<file path="src/rtl/pipeline_stall_controller.sv">
// Central stall/flush sequencer for the 5-stage pipeline.
// Merges the ID-stage hazard stall, the ID-stage branch flush and the MEM-stage
// multi-cycle handshake into one prioritized set of pipeline-register controls.
// It also runs a memory-wait watchdog and keeps saturating performance counters.
module pipeline_stall_controller #(
  parameter int unsigned CNT_W       = 16,
  parameter int unsigned MEM_TIMEOUT = 8
) (
  input  logic             clk,
  input  logic             rst,
  input  logic             hazard_detected,
  input  logic             br_taken,
  input  logic             mem_req,
  input  logic             mem_ready,
  output logic             freeze_pc,
  output logic             freeze_if_id,
  output logic             flush_if_id,
  output logic             bubble_id_exe,
  output logic             freeze_pipe,
  output logic             mem_timeout,
  output logic [CNT_W-1:0] stall_cycles,
  output logic [CNT_W-1:0] flush_count
);

  typedef enum logic [1:0] {
    RUN      = 2'd0,
    MEM_WAIT = 2'd1,
    TIMEOUT  = 2'd2
  } state_t;

  state_t     state;
  state_t     state_next;
  logic [7:0] wait_cnt;
  logic [7:0] wait_cnt_next;
  logic [8:0] wait_inc;
  logic       mem_stall;

  // A memory stall only counts while the watchdog has not fired.
  always_comb begin
    mem_stall = mem_req & ~mem_ready & (state != TIMEOUT);
  end

  // State, wait counter, sticky watchdog flag and saturating counters.
  always_ff @(posedge clk) begin
    if (rst) begin
      state        <= RUN;
      wait_cnt     <= '0;
      mem_timeout  <= 1'b0;
      stall_cycles <= '0;
      flush_count  <= '0;
    end else begin
      state       <= state_next;
      wait_cnt    <= wait_cnt_next;
      mem_timeout <= (state_next == TIMEOUT);
      if (freeze_pc && (state != TIMEOUT) && (stall_cycles != '1))
        stall_cycles <= stall_cycles + CNT_W'(1);
      if (flush_if_id && (flush_count != '1))
        flush_count <= flush_count + CNT_W'(1);
    end
  end

  // Next-state and wait-count sequencing of the memory handshake.
  always_comb begin
    state_next    = state;
    wait_cnt_next = wait_cnt;
    wait_inc      = {1'b0, wait_cnt} + 9'd1;
    case (state)
      RUN: begin
        if (mem_stall) begin
          state_next    = MEM_WAIT;
          wait_cnt_next = 8'd1;
        end
      end
      MEM_WAIT: begin
        if (!mem_stall) begin
          state_next    = RUN;
          wait_cnt_next = '0;
        end else if (wait_inc == 9'(MEM_TIMEOUT)) begin
          state_next = TIMEOUT;
        end else begin
          wait_cnt_next = wait_inc[7:0];
        end
      end
      TIMEOUT: begin
        state_next = TIMEOUT;
      end
      default: begin
        state_next    = RUN;
        wait_cnt_next = '0;
      end
    endcase
  end

  // Prioritized control outputs: watchdog/memory freeze, hazard, branch.
  always_comb begin
    freeze_pc     = 1'b0;
    freeze_if_id  = 1'b0;
    flush_if_id   = 1'b0;
    bubble_id_exe = 1'b0;
    freeze_pipe   = 1'b0;
    if (!rst) begin
      if ((state == TIMEOUT) || mem_stall) begin
        freeze_pipe  = 1'b1;
        freeze_pc    = 1'b1;
        freeze_if_id = 1'b1;
      end else if (hazard_detected) begin
        freeze_pc     = 1'b1;
        freeze_if_id  = 1'b1;
        bubble_id_exe = 1'b1;
      end else if (br_taken) begin
        flush_if_id = 1'b1;
      end
    end
  end

endmodule
</file>
<file path="config.mk">
export PLATFORM = ihp-sg13g2
export DESIGN_NAME = pipeline_stall_controller
export DESIGN_NICKNAME = d
export VERILOG_FILES = /design/src/rtl/pipeline_stall_controller.sv
export SDC_FILE = /design/constraint.sdc
export NUM_CORES = 1
export LEC_CHECK = 0
export BUFFER_PORTS_ARGS = -buffer_cell sg13g2_buf_2
export CAP_MARGIN = 10
export CORE_ASPECT_RATIO = 0.6
export CORE_MARGIN = 20
export CORE_UTILIZATION = 40
export DETAILED_ROUTE_END_ITERATION = 8
export GPL_ROUTABILITY_DRIVEN = 0
export GPL_TIMING_DRIVEN = 0
export PLACE_DENSITY_LB_ADDON = 0.2
export SYNTH_ARGS = -nofsm -noshare
export SYNTH_HDL_FRONTEND = slang
export SYNTH_SLANG_ARGS = --single-unit
</file>
<file path="constraint.sdc">
create_clock -name clk -period 1.7 [get_ports clk]
set_input_delay 0.34 -clock clk [delete_from_list [all_inputs] [get_ports clk]]
set_output_delay 0.34 -clock clk [all_outputs]
set_load 0.05 [all_outputs]
</file>
<file path="ihp-sg13g2_excerpts/config.mk">
# Excerpt of ihp-sg13g2/config.mk
# The design's config.mk overrides what is set with ?=.
export DONT_USE_CELLS += \
sg13g2_lgcp_1 \
sg13g2_sighold \
sg13g2_slgcp_1 \
sg13g2_dfrbp_2
export CORE_MARGIN ?= 17.5
export PLACE_DENSITY ?= 0.65
export MIN_ROUTING_LAYER    ?= Metal2
export MAX_ROUTING_LAYER    ?= Metal5
</file>
<file path="ihp-sg13g2_excerpts/tech.lef">
# Excerpt of ihp-sg13g2/lef/sg13g2_tech.lef
LAYER Metal2
  TYPE ROUTING ;
  DIRECTION VERTICAL ;
  PITCH 0.48 ;
  WIDTH 0.20 ;
END Metal2
LAYER Metal3
  TYPE ROUTING ;
  DIRECTION HORIZONTAL ;
  PITCH 0.42 ;
  WIDTH 0.20 ;
END Metal3
LAYER Metal4
  TYPE ROUTING ;
  DIRECTION VERTICAL ;
  PITCH 0.48 ;
  WIDTH 0.20 ;
END Metal4
LAYER Metal5
  TYPE ROUTING ;
  DIRECTION HORIZONTAL ;
  PITCH 0.42 ;
  WIDTH 0.20 ;
END Metal5
# Excerpt of ihp-sg13g2/lef/sg13g2_stdcell.lef
SITE CoreSite
  CLASS CORE ;
  SIZE 0.48 BY 3.78 ;
END CoreSite
</file>
<file path="ihp-sg13g2_excerpts/setRC.tcl">
# Excerpt of ihp-sg13g2/setRC.tcl
# Resistance in kohm and capacitance in pF, per um of wire. Final timing uses extracted values instead.
set_layer_rc -layer Metal2 -resistance 2.53519E-03 -capacitance 1.69121E-04
set_layer_rc -layer Metal3 -resistance 1.54329E-03 -capacitance 1.82832E-04
set_layer_rc -layer Metal4 -resistance 6.31424E-04 -capacitance 1.66454E-04
set_layer_rc -layer Metal5 -resistance 6.84051E-04 -capacitance 8.57431E-05
set_wire_rc -signal -resistance 2.07259E-03 -capacitance 1.73072E-04
set_wire_rc -clock -resistance 2.48603E-03 -capacitance 1.44812E-04
</file>
<file path="ihp-sg13g2_excerpts/cells.lib">
/* Parts of the Liberty data used for synthesis and timing (excerpt, values as in the source). It
   holds, for a selection of cell families, the type with the most instances after synthesis (run
   1). Some cells of the worst setup path after synthesis (run 1) are included. Some of that path's
   arcs have their delay table, in full. The other tables are samples, cut to their first index
   points. Other cells, attributes and tables are omitted. */
/* ihp-sg13g2/lib/sg13g2_stdcell_typ_1p20V_25C.lib */
library (sg13g2_stdcell_typ_1p20V_25C) {
  delay_model : table_lookup;
  capacitive_load_unit (1,pf);
  leakage_power_unit : "1pW";
  time_unit : "1ns";
  voltage_unit : "1V";
  nom_temperature : 25;
  nom_voltage : 1.2;
  operating_conditions (sg13g2_stdcell_typ_1p20V_25C) {
    process : 1;
    temperature : 25;
    voltage : 1.2;
  }
  lu_table_template (TIMING_DELAY_7x7ds1) {
    variable_1 : input_net_transition;
    variable_2 : total_output_net_capacitance;
  }
  power_lut_template (passive_POWER_7x1ds1) {
    variable_1 : input_transition_time;
  }
  cell (sg13g2_a21oi_1) {
    area : 9.072;
    cell_leakage_power : 114.477;
    pin (Y) {
      direction : "output";
      function : "!((A1*A2)+B1)";
    }
    pin (A1) {
      direction : "input";
      capacitance : 0.00301392;
      rise_capacitance : 0.00298592;
      fall_capacitance : 0.00304192;
    }
    pin (A2) {
      direction : "input";
      capacitance : 0.00304949;
      rise_capacitance : 0.00309582;
      fall_capacitance : 0.00300316;
    }
    pin (B1) {
      direction : "input";
      capacitance : 0.00287829;
      rise_capacitance : 0.0029488;
      fall_capacitance : 0.00280779;
    }
  }
  cell (sg13g2_buf_1) {
    area : 7.2576;
    pin (X) {
      direction : "output";
      function : "A";
      timing () {
        related_pin : "A";
        timing_sense : positive_unate;
        timing_type : combinational;
        cell_rise (TIMING_DELAY_7x7ds1) {
          index_1 ("0.0186, 0.0966, 0.174, 0.3294, 0.6408, 1.263, 2.5074");
          index_2 ("0.001, 0.0234, 0.039, 0.0648, 0.108, 0.18, 0.3");
          values ( \
            "0.0497009, 0.115315, 0.158891, 0.230819, 0.350969, 0.551218, 0.884669", \
            "0.0829743, 0.149228, 0.192875, 0.26469, 0.385024, 0.585176, 0.91895", \
            "0.103788, 0.170779, 0.214343, 0.286279, 0.406452, 0.606907, 0.940268", \
            "0.132908, 0.202704, 0.246186, 0.317797, 0.437829, 0.63809, 0.971759", \
            "0.172056, 0.249008, 0.292117, 0.363637, 0.483223, 0.683356, 1.01661", \
            "0.224761, 0.315172, 0.358203, 0.429152, 0.5489, 0.747993, 1.08054", \
            "0.295565, 0.406667, 0.45348, 0.525325, 0.64542, 0.845755, 1.1786" \
          );
        }
      }
    }
    pin (A) {
      direction : "input";
      capacitance : 0.00226339;
      rise_capacitance : 0.00229273;
      fall_capacitance : 0.00223405;
    }
  }
  cell (sg13g2_dfrbpq_1) {
    area : 48.9888;
    cell_leakage_power : 510.516;
    pin (Q) {
      direction : "output";
      function : "IQ";
    }
    pin (CLK) {
      direction : "input";
      capacitance : 0.00276968;
      rise_capacitance : 0.00296935;
      fall_capacitance : 0.00253673;
      internal_power () {
        rise_power (passive_POWER_7x1ds1) {
          index_1 ("0.0186, 0.0966, 0.174");
          values ( \
            "0.0110468, 0.0106605, 0.0106869" \
          );
        }
      }
    }
    pin (D) {
      direction : "input";
      capacitance : 0.00141962;
      rise_capacitance : 0.00140953;
      fall_capacitance : 0.00142972;
    }
    pin (RESET_B) {
      direction : "input";
      capacitance : 0.00508666;
      rise_capacitance : 0.00509659;
      fall_capacitance : 0.00507838;
    }
    ff (IQ,IQN) {
      clear : "RESET_B'";
      clocked_on : "CLK";
      next_state : "D";
    }
  }
  cell (sg13g2_nor2_1) {
    area : 7.2576;
    cell_leakage_power : 82.9235;
    pin (Y) {
      direction : "output";
      function : "!(A+B)";
      timing () {
        related_pin : "A";
        timing_sense : negative_unate;
        timing_type : combinational;
        cell_rise (TIMING_DELAY_7x7ds1) {
          index_1 ("0.0186, 0.0966, 0.174, 0.3294, 0.6408, 1.263, 2.5074");
          index_2 ("0.001, 0.0234, 0.039, 0.0648, 0.108, 0.18, 0.3");
          values ( \
            "0.0419479, 0.172917, 0.262696, 0.410879, 0.65908, 1.07259, 1.76256", \
            "0.0656106, 0.20404, 0.294121, 0.442904, 0.691418, 1.10509, 1.79543", \
            "0.078468, 0.231196, 0.322426, 0.471306, 0.720053, 1.13415, 1.82326", \
            "0.0942048, 0.278964, 0.376611, 0.528871, 0.778382, 1.19248, 1.88214", \
            "0.113173, 0.354733, 0.468592, 0.635964, 0.89528, 1.31255, 2.0027", \
            "0.138483, 0.462657, 0.607311, 0.806095, 1.09842, 1.54006, 2.23976", \
            "0.171975, 0.607649, 0.801928, 1.06065, 1.41535, 1.92632, 2.68189" \
          );
        }
      }
    }
    pin (A) {
      direction : "input";
      capacitance : 0.00304068;
      rise_capacitance : 0.00301218;
      fall_capacitance : 0.00306918;
    }
    pin (B) {
      direction : "input";
      capacitance : 0.00291906;
      rise_capacitance : 0.00299277;
      fall_capacitance : 0.00284534;
    }
  }
  cell (sg13g2_o21ai_1) {
    area : 9.072;
    cell_leakage_power : 126.64;
    pin (Y) {
      direction : "output";
      function : "!((A1+A2)*B1)";
    }
    pin (A1) {
      direction : "input";
      capacitance : 0.00337155;
      rise_capacitance : 0.00346418;
      fall_capacitance : 0.00327892;
    }
    pin (A2) {
      direction : "input";
      capacitance : 0.0033406;
      rise_capacitance : 0.00352754;
      fall_capacitance : 0.00315366;
    }
    pin (B1) {
      direction : "input";
      capacitance : 0.00320963;
      rise_capacitance : 0.00329962;
      fall_capacitance : 0.00311964;
    }
  }
}
</file>
Word level (Yosys, flattened, before mapping)
Cells that the tools add are included.
- register bits: 43
- input port bits: 6
- output and inout port bits: 38
- $add $sub $neg: 3
- eq/ne operators: 9
- muxes and demuxes: 19
- bitwise logic cells: 4
- reductions and logical operators: 6
- operator list (cell ; number):
    $add 16x1->16 const B ; 2
    $ne 16x16->1 const B ; 2
    $mux 8 ; 3
    $pmux 8 s3 ; 1
    $mux 1 ; 11
    $add 8x1->9 const B ; 1
    $eq 9x4->1 const B ; 1
    $mux 2 ; 3
    $pmux 2 s3 ; 1
    $eq 2x2->1 const B ; 2
    $ne 2x2->1 const B ; 2
    $logic_and 1x1->1 ; 3
    $ne 3x3->1 const B ; 1
    $reduce_and 3->1 ; 1
    $and 1x1->1 ; 2
    $eq 2x1->1 const B ; 1
    $logic_not 2->1 ; 1
    $not 1->1 ; 2
    $logic_or 1x1->1 ; 1

Longest topological paths before layout
Gate-level depths: netlist (run 1).
- depth after elaboration: 8
- gate-level depth with buffers: 7
- gate-level depth less buffers: 6

Worst setup path after synthesis (run 1)
Ideal clock, no wire load.
- path kind: input -> output
- from: input rst
- to: output freeze_pc
- arrival time: 1.262 ns
- required time: 1.360 ns
- setup slack: 0.098 ns
- stages: 4
- path buffers: 3
- path through: buf_1 > buf_1 > nor2_1 > buf_1
- cells in the longest elaborated chain, start to end: 1
- ends and longest elaborated chain (item ; line ; text):
    start, declared ; 10 ; input logic rst,
    $mux 1 ; n/a ;
    end, declared ; 15 ; output logic freeze_pc,
No other way between the ends.

Final worst setup path (run 1)
- from: input rst
- to: output freeze_pc
- cells in the longest elaborated chain, start to end: 1
- ends and longest elaborated chain (item ; line ; text):
    $mux 1 ; 101 ; if (!rst) begin
No other way between the ends.

Cells and area after synthesis (run 1), for the excerpt's cell types
- cells by type (cell type ; number ; area (µm²)):
    dfrbpq_1 ; 42 ; 2057.5
    a21oi_1 ; 32 ; 290.3
    nor2_1 ; 22 ; 159.7
    o21ai_1 ; 21 ; 190.5
    buf_1 ; 9 ; 65.3
    types not in the excerpt (26) ; 152 ; 1504.1
    all cells ; 278 ; 4267.4

Worst setup path after synthesis (run 1), arc by arc
Ideal clock, no wire load.
- path kind: input -> output
- input arrival: 0.3400 ns
- arc by arc (cell type ; timing arc ; edges ; slew at the input (ns) ; output load (pF) ; arc delay (ns)):
    buf_1 ; A->X ; fall->fall ; 0.0000 ; 0.0263 ; 0.1062
    buf_1 ; A->X ; fall->fall ; 0.0884 ; 0.0294 ; 0.1519
    nor2_1 ; A->Y ; fall->rise ; 0.0981 ; 0.0523 ; 0.3713
    buf_1 ; A->X ; rise->rise ; 0.4393 ; 0.0500 ; 0.2929
- arrival time: 1.2624 ns
- required time: 1.3600 ns
- setup slack: 0.0976 ns

==> flow_metrics.tcl, run 1 <==
set metrics [dict create \
    max_freq_mhz 651 \
    yosys-top-cells-area "dfrbpq_1, a21oi_1, o21ai_1, nand3_1, nor2_1" \
    grt_max_degree 9 \
    vias 2202 \
    yosys-mux-area-fraction_pct 0.850 \
    drive_above_1_share_pct 15.5 \
    peakVddDrop_mv 4.12 \
    placedCellCount 369 \
    wl_per_cell_um 22.4 \
    hpwl_mm 6.88 \
    drt_first_pass_iters 4 \
    cts_tree "done" \
    ctsRootBufferMaster "buf_4" \
    power_uw 1880 \
    clk_latency_ns 0.23 \
    p_leak_uw 0.318 \
    synth_xor_area_share_pct 1.02 \
    synth_top_area_cell "dfrbpq_1" \
    synth-simple-area-share_pct 31.9 \
    dieArea_um2 20800 \
    core-area_um2 10100 \
    grt_pass1_wl_mm 13.8 \
    cp.required_ns 1.36 \
    path_clk_slew_ns 0.04 \
    critical_path.startpoint_type "primary input" \
    htreeDepth 3 \
    syn_area_um2 4270 \
    num-nets-final 389 \
    syn_area_per_cell_um2 15.4 \
    reg2reg_depth 7 \
    whs_endpoint "wait_cnt[7]" \
    cpMostUsedCell "buf_2" \
    hp-start "wait_cnt[7]" \
    powerDensity_nw_per_um2 361 \
    crit_type "in2out" \
    slew_viol_final 0 \
    endpoint_kind "output pin" \
    drv_fanout 0 \
    yosysMostFrequentCell "dfrbpq_1" \
    arrival_ns 1.20 \
    synth_compound_area_share_pct 13.4 \
    synth_comb_area_leader "simple AND/OR/NAND/NOR gates" \
    status "completed" \
    synth_commonest_cells "dfrbpq_1, a21oi_1, nor2_1" \
    relSlewSlack_pct 88.2 \
    synth_top_area_share_pct 48.2 \
    min_path_type "reg2reg" \
    power_frac_seq_pct 71.7 \
    period_minus_slack_ns 1.54 \
    switchingPower_uw 308 \
    r2r_start "state[0]" \
    power_frac_clock_pct 23.4 \
    p_comb_share_pct 4.9 \
    postSynthCellCount 278 \
    grt-ovfl-total 0 \
    row_count 20 \
    cts.sinks 42 \
    dieHeight_um 120 \
    synth_flop_cell "dfrbpq_1" \
    postRouteWirelength_mm 8.65 \
    fin_crit_sh_pct 90.4 \
    intPower_uw 1570 \
    yosysWarnings 1 \
    post_synth_num_cell_types 31 \
    setup_viol 0 \
    clk_path_buf_depth 2 \
    rsz0062_at_grt "no" \
    cts_buffers 9 \
    grt_usage_pct 5.78 \
    crit_slowest_cell "buf_2" \
    crit_chain "buf_2, buf_1, buf_2, buf_1, buf_2, nor2_1, buf_1, buf_2" \
    n_antenna_cell 0 \
    syn_to_final_growth_pct 21.9 \
    drtIter0Drc 89 \
    swShare_pct 16.4 \
    min_path_cells 2 \
    taps 0 \
    ctsHoldBuffers 0 \
    via_per_inst 5.69 \
    grt_pass1_vias 2268 \
    worstMarginPinSlew_ns 0.295 \
    critPathMaxFanout 8 \
    io_pins 44 \
    numPortBuffers 43 \
    antenna_found_initial 0 \
    num-fill-cells 602 \
    clock-skew-final_ns 0.00787 \
    r2r_end "stall_cycles[14]" \
    maxCapViolations 0 \
    r2r_slack_ns 0.25 \
    max_stage_delay_ns 0.14 \
    hold_viol_final 0 \
    start_util_pct 42.5 \
    antenna_left 0 \
    synth_sequential_area_ratio_pct 48.2 \
    ys_ff_latch 42 \
    dieWidth_um 173 \
    drc 0 \
    fin_cells 387 \
]
power groups by stage:
stage | sequential (uW) | clock [uW] | combinational [uW]
global route | 1350 | 497 | 103
detailed placement | 1370 | 0 | 91.0
global placement | 1370 | 0 | 85.9
finish | 1350 | 440 | 92.7
CTS | 1350 | 457 | 91.3
floorplan | 1370 | 0 | 52.7
worst max-delay path, delay by kind of cell:
| kind | cells | cell delay (ns) |
|---|---|---|
| buf+inv | 7 | 0.76 |
| simple gates | 1 | 0.09 |
sequential cells by signal, summed over array words and instances, names as in the netlist:
signal / count
flush_count: 16
mem_timeout: 1
stall_cycles: 16
state: 1
wait_cnt: 8
layout by cell type (no fill, tap or decap), types with 3 or more instances in the layout:
cell type  count
tiehi         42
nand3b_1       3
nand3_1       18
o21ai_1       21
inv_1         25
buf_2         47
a221oi_1       3
or2_1          8
and4_1         7
or3_1         10
buf_4         10
a21o_1         3
buf_1         16
nand2_1       15
nand2b_1       7
and3_1         4
and2_1         7
nand4_1       10
nor4_1         6
nor2_1        22
nor3_1        11
nor2b_1        8
a21oi_1       32
dfrbpq_1      42
through the flow:
step	utilization, %	instance area, um2	TNS (ns)	setup WS (ns)	hold slack [ns]
after global placement	49.3	4960	0	0.149	0.299
after global routing	51.8	5200	0	0.0590	0.338
after floorplan	-	4570	0	0.0976	0.281
after CTS	51.4	5170	0	0.0188	0.314
after detailed placement	49.8	5010	-0.0848	-0.0512	0.304
final	51.8	5200	0	0.164	0.312
logic make-up after synthesis:
family                 after synthesis
other                                1
buffers and inverters               30
XOR/XNOR                             3
AO/OA/AOI/OAI                       60
AND/OR/NAND/NOR                    140
flip-flops                          42
multiplexers                         2
area by class of cell:
cell class,count,area (um2),area share [%]
sequential,42,2060,39.6
clock buffer,9,131,2.51
inverter,19,103,1.99
multi-input combinational,205,2020,38.8
tie,42,305,5.86
buffer,11,83.5,1.60
clock inverter,6,32.7,0.628
timing repair buffer,53,474,9.10
how the worst max path moves through the flow:
| stage | startpoint | endpoint | slack [ns] | cells after the start |
|---|---|---|---|---|
| 2_1_floorplan | rst | freeze_pc | 0.1 | 4 |
| 3_3_place_gp | mem_ready | stall_cycles[14] | 0.15 | 7 |
| 3_5_place_dp | rst | stall_cycles[14] | -0.05 | 9 |
| 4_1_cts | rst | freeze_pc | 0.02 | 8 |
| 5_1_grt | rst | freeze_pc | 0.06 | 8 |
| 6_report | rst | freeze_pc | 0.16 | 8 |
layer usage:
| layer | GRT usage, % | wire, um | share of wire [%] | vias up |
|---|---|---|---|---|
| Metal3 | 10.3 | 4220 | 49 | 34 |
| Metal1 | - | - | - | 1191 |
| Metal4 | 0 | 130 | 1.5 | 0 |
| Metal2 | 13.2 | 4310 | 50 | 977 |
| Metal5 | 0 | 0 | 0 | - |
timing repair:
action,CTS,global route
gates resized for setup,0,2
setup buffers,0,3
setup endpoints to repair,0,4
(Power assumes the default switching activity.)
==> run 2, diff against run 1 <==
Settings changed: CORE_UTILIZATION 40 to 45.
==> flow_metrics.tcl, run 2 (synthesis gave the netlist of run 1 again) <==
set metrics [dict create \
    status "completed" \
    final_cell_mix "buf_2, dfrbpq_1, tiehi" \
    worst_hold_slack_ns 0.306 \
    period_minus_slack_ns 1.57 \
    use_metal3_pct 10.3 \
    cts_tree "done" \
    drtIter0Drc 84 \
    dieHeight_um 115 \
    ctsRootBufferMaster "buf_4" \
    maxCapViolations 0 \
    crit_type "in2out" \
    multiInputGateArea_um2 2020 \
    powerDensity_nw_per_um2 361 \
    slew_viol_final 0 \
    dieWidth_um 166 \
    numPortBuffers 43 \
    clk_latency_ns 0.22 \
    endpoint_kind "output pin" \
    grt_usage_pct 6.08 \
    switchingPower_uw 294 \
    p_comb_share_pct 4.9 \
    io_pins 44 \
    start_util_pct 47.4 \
    clk_path_buf_depth 2 \
    intPower_uw 1570 \
    busiest_layer "Metal2" \
    htreeDepth 3 \
    drv_fanout 0 \
    arrival_ns 1.23 \
    peakVddDrop_mv 4.18 \
    use_metal2_pct 14.5 \
    num-nets-final 386 \
    via_per_inst 5.57 \
    worstMarginPinSlew_ns 0.347 \
    cts_buffers 9 \
    drive_above_1_share_pct 15.1 \
    n_antenna_cell 0 \
    clock-skew-final_ns 0.00466 \
    fin_crit_sh_pct 92.4 \
    power_frac_clock_pct 22.9 \
    setup_viol 0 \
    top_regs "flush_count x16, stall_cycles x16, wait_cnt x8" \
    dieArea_um2 19100 \
    path_clk_slew_ns 0.05 \
    final_common_cell "buf_2" \
    rsz0062_at_grt "no" \
    min_path_type "reg2reg" \
    wl_per_cell_um 21.7 \
    power_frac_seq_pct 72.2 \
    grt_pass1_vias 2236 \
    cts.sinks 42 \
    taps 0 \
    hold_viol_final 0 \
    postRouteWirelength_mm 8.31 \
    relSlewSlack_pct 86.1 \
    postCtsSetupRepairBufs 0 \
    antenna_found_initial 0 \
    core-area_um2 9000 \
    critPathMaxFanout 8 \
    syn_to_final_growth_pct 21.2 \
    num-fill-cells 521 \
    cp.required_ns 1.36 \
    antenna_left 0 \
    critical_path.startpoint_type "primary input" \
    row_count 19 \
    seq_area_um2 2060 \
    grt_pass1_wl_mm 13.8 \
    p_leak_uw 0.253 \
    hpwl_mm 6.65 \
    drc 0 \
    grt_max_degree 9 \
    grt-ovfl-total 0 \
    grt_use_metal4_pct 0 \
    max_freq_mhz 637 \
    drt_first_pass_iters 4 \
    swShare_pct 15.8 \
    vias 2139 \
    finalSetupTns_ns 0 \
]
==> run 2: cell count changes in the layout (fill, tap and decap cells not counted) <==
| cell | change |
|---|---|
| buf_4 | -1 |
| buf_1 | -1 |
| buf_2 | -1 |
==> run 2: what timing repair did <==
action / CTS / global route
hold buffers: 0 / 0
resized for setup: 0 / 1
setup endpoints to repair: 0 / 2
==> run 2: stage by stage <==
step	instances	setup slack [ns]	util, %	power, uW	cell area (um2)
2_1_floorplan	319	0.0976	-	1420	4570
3_3_place_gp	362	0.167	55.1	1450	4960
3_5_place_dp	369	-0.0439	55.6	1460	5010
4_1_cts	384	0.0164	57.5	1880	5170
5_1_grt	384	0.0294	57.5	1930	5170
6_report	384	0.129	57.5	1870	5170
==> run 2: per-layer routing <==
metal | routed length (um) | share of wire [%] | vias up
Metal1 | - | - | 1181
Metal2 | 4400 | 53 | 938
Metal3 | 3850 | 46 | 20
Metal4 | 58 | 0.70 | 0
Metal5 | 0 | 0 | -
==> run 2: power groups by stage <==
stage               registers (uW)  clock network (uW)  logic (uW)
detailed placement            1370                   0        90.7
global route                  1350                 482         103
global placement              1370                   0        85.7
CTS                           1350                 444        90.8
finish                        1350                 428        91.3
floorplan                     1370                   0        52.7
==> run 2: worst paths after layout <==
| check | from | end | slack (ns) | cells after the start |
|---|---|---|---|---|
| worst max-delay path | rst | freeze_pc | 0.13 | 8 |
| worst min-delay path | stall_cycles[1] | stall_cycles[1] | 0.31 | 2 |
| worst max register to register | flush_count[8] | flush_count[0] | 0.16 | 7 |
| worst min register to register | stall_cycles[1] | stall_cycles[1] | 0.31 | 2 |
==> run 2: cell type report <==
class,instances,area share (%)
Clock inverter,6,0.632
Timing Repair Buffer,50,8.56
Tie cell,42,5.89
Inverter,19,2.00
Sequential cell,42,39.8
Clock buffer,9,2.53
Multi-Input combinational cell,205,39.0
Buffer,11,1.61
==> run 2: critical path: stages <==
cell	delay, ns
buf_2	0.06
buf_1	0.10
buf_1	0.18
buf_1	0.14
buf_2	0.15
nor2_1	0.07
buf_1	0.07
buf_2	0.13
==> run 3, diff against run 2 <==
Settings changed: CORE_ASPECT_RATIO 0.6 to 0.75.
==> flow_metrics.tcl, run 3 (synthesis gave the netlist of run 1 again) <==
set metrics [dict create \
    core-area_um2 8880 \
    multiInputGateArea_um2 2020 \
    numPortBuffers 43 \
    drc 0 \
    seq_area_um2 2060 \
    io_pins 44 \
    wl_per_cell_um 22.0 \
    drv_fanout 0 \
    r2r_slack_ns 0.19 \
    period_minus_slack_ns 1.62 \
    grt_pass1_vias 2288 \
    postCtsSetupRepairBufs 0 \
    fin_crit_sh_pct 95.1 \
    r2r_start "flush_count[8]" \
    reg2reg_depth 7 \
    worstMarginPinSlew_ns 0.341 \
    syn_to_final_growth_pct 21.2 \
    whs_endpoint "wait_cnt[7]" \
    antenna_found_initial 0 \
    clock-skew-final_ns 0.00704 \
    r2r_end "flush_count[1]" \
    dieArea_um2 19000 \
    vias 2190 \
    relSlewSlack_pct 86.4 \
    hold_viol_final 0 \
    critPathMaxFanout 8 \
    final_common_cell "buf_2" \
    ctsRootBufferMaster "buf_4" \
    taps 0 \
    num-fill-cells 521 \
    start_util_pct 48.1 \
    metal2_length_mm 4.46 \
    p_leak_uw 0.246 \
    maxCapViolations 0 \
    hp-start "wait_cnt[7]" \
    grt-ovfl-total 0 \
    htreeDepth 3 \
    endpoint_kind "output pin" \
    clk_path_buf_depth 2 \
    arrival_ns 1.28 \
    slew_viol_final 0 \
    peakVddDrop_mv 2.78 \
    status "completed" \
    setup_viol 0 \
    row_count 21 \
    crit_type "in2out" \
    min_path_cells 2 \
    metal4_length_um 127 \
    antenna_left 0 \
    power_uw 1890 \
    worstSetupStartpoint "rst" \
    min_path_type "reg2reg" \
    dieWidth_um 152 \
    max_freq_mhz 618 \
    clk_latency_ns 0.24 \
    hpwl_mm 6.58 \
    powerDensity_nw_per_um2 366 \
    n_antenna_cell 0 \
    cts_buffers 9 \
    critical_path.startpoint_type "primary input" \
    grt_pass1_wl_mm 13.8 \
    postRouteWirelength_mm 8.45 \
    grt_max_degree 9 \
    dieHeight_um 124 \
    wl_metal3_mm 3.86 \
    post-route-util_pct 58.2 \
    via_per_inst 5.70 \
    rsz0062_at_grt "no" \
    drive_above_1_share_pct 15.1 \
    drtIter0Drc 131 \
    path_clk_slew_ns 0.05 \
    cts.sinks 42 \
    grt_usage_pct 6.42 \
    cts_tree "done" \
    drt_first_pass_iters 4 \
    final_cell_mix "buf_2, dfrbpq_1, tiehi" \
    top_regs "flush_count x16, stall_cycles x16, wait_cnt x8" \
    num-nets-final 386 \
    cp.required_ns 1.36 \
]
## run 3: critical path, stage by stage
cell,delay [ns]
buf_2,0.07
buf_1,0.09
buf_1,0.15
buf_1,0.13
buf_2,0.14
nor2_1,0.12
buf_1,0.09
buf_2,0.14
## run 3: worst max path at each step
stage	endpoint	slack, ns	cells past startpoint
2_1_floorplan	freeze_pc	0.1	4
3_3_place_gp	freeze_pc	0.14	6
3_5_place_dp	stall_cycles[14]	-0.02	9
4_1_cts	freeze_pc	0.001	8
5_1_grt	freeze_pc	0.002	8
6_report	freeze_pc	0.08	8
## run 3: layout make-up
type                    instances  share of cell area [%]
flip-flops and latches         42                    39.8
repair buffers                 50                    8.56
multi-input cells             205                    39.0
plain buffers                  11                    1.61
clock buffers                   9                    2.53
tie cells                      42                    5.89
inverters                      19                    2.00
clock inverters                 6                   0.632
## run 3: what timing repair did
action	in CTS	in global routing
endpoints found under the hold margin	0	0
hold buffers	0	0
endpoints found under the setup margin	0	2
resized for setup	0	1
## run 3: metrics by stage
step                hold WS [ns]  setup slack [ns]  cells  instance area [um2]  TNS (ns)
CTS                        0.318           0.00137    384                 5170         0
finish                     0.312            0.0831    384                 5170         0
floorplan                  0.281            0.0976    319                 4570         0
global placement           0.298             0.141    362                 4960         0
global route               0.346           0.00172    384                 5170         0
detailed placement         0.304           -0.0155    369                 5010   -0.0155
## run 3: per-layer routing
layer	vias to the layer above	GRT usage, %	part of all wire (%)
Metal4	0	0	1.5
Metal2	968	15.6	53
Metal1	1187	-	-
Metal3	35	10.7	46
Metal5	-	0	0
## run 3: power by group
part / switching (uW) / internal [uW]
sequential: 6.11 / 1340
combinational: 67.1 / 25.0
clock: 247 / 205
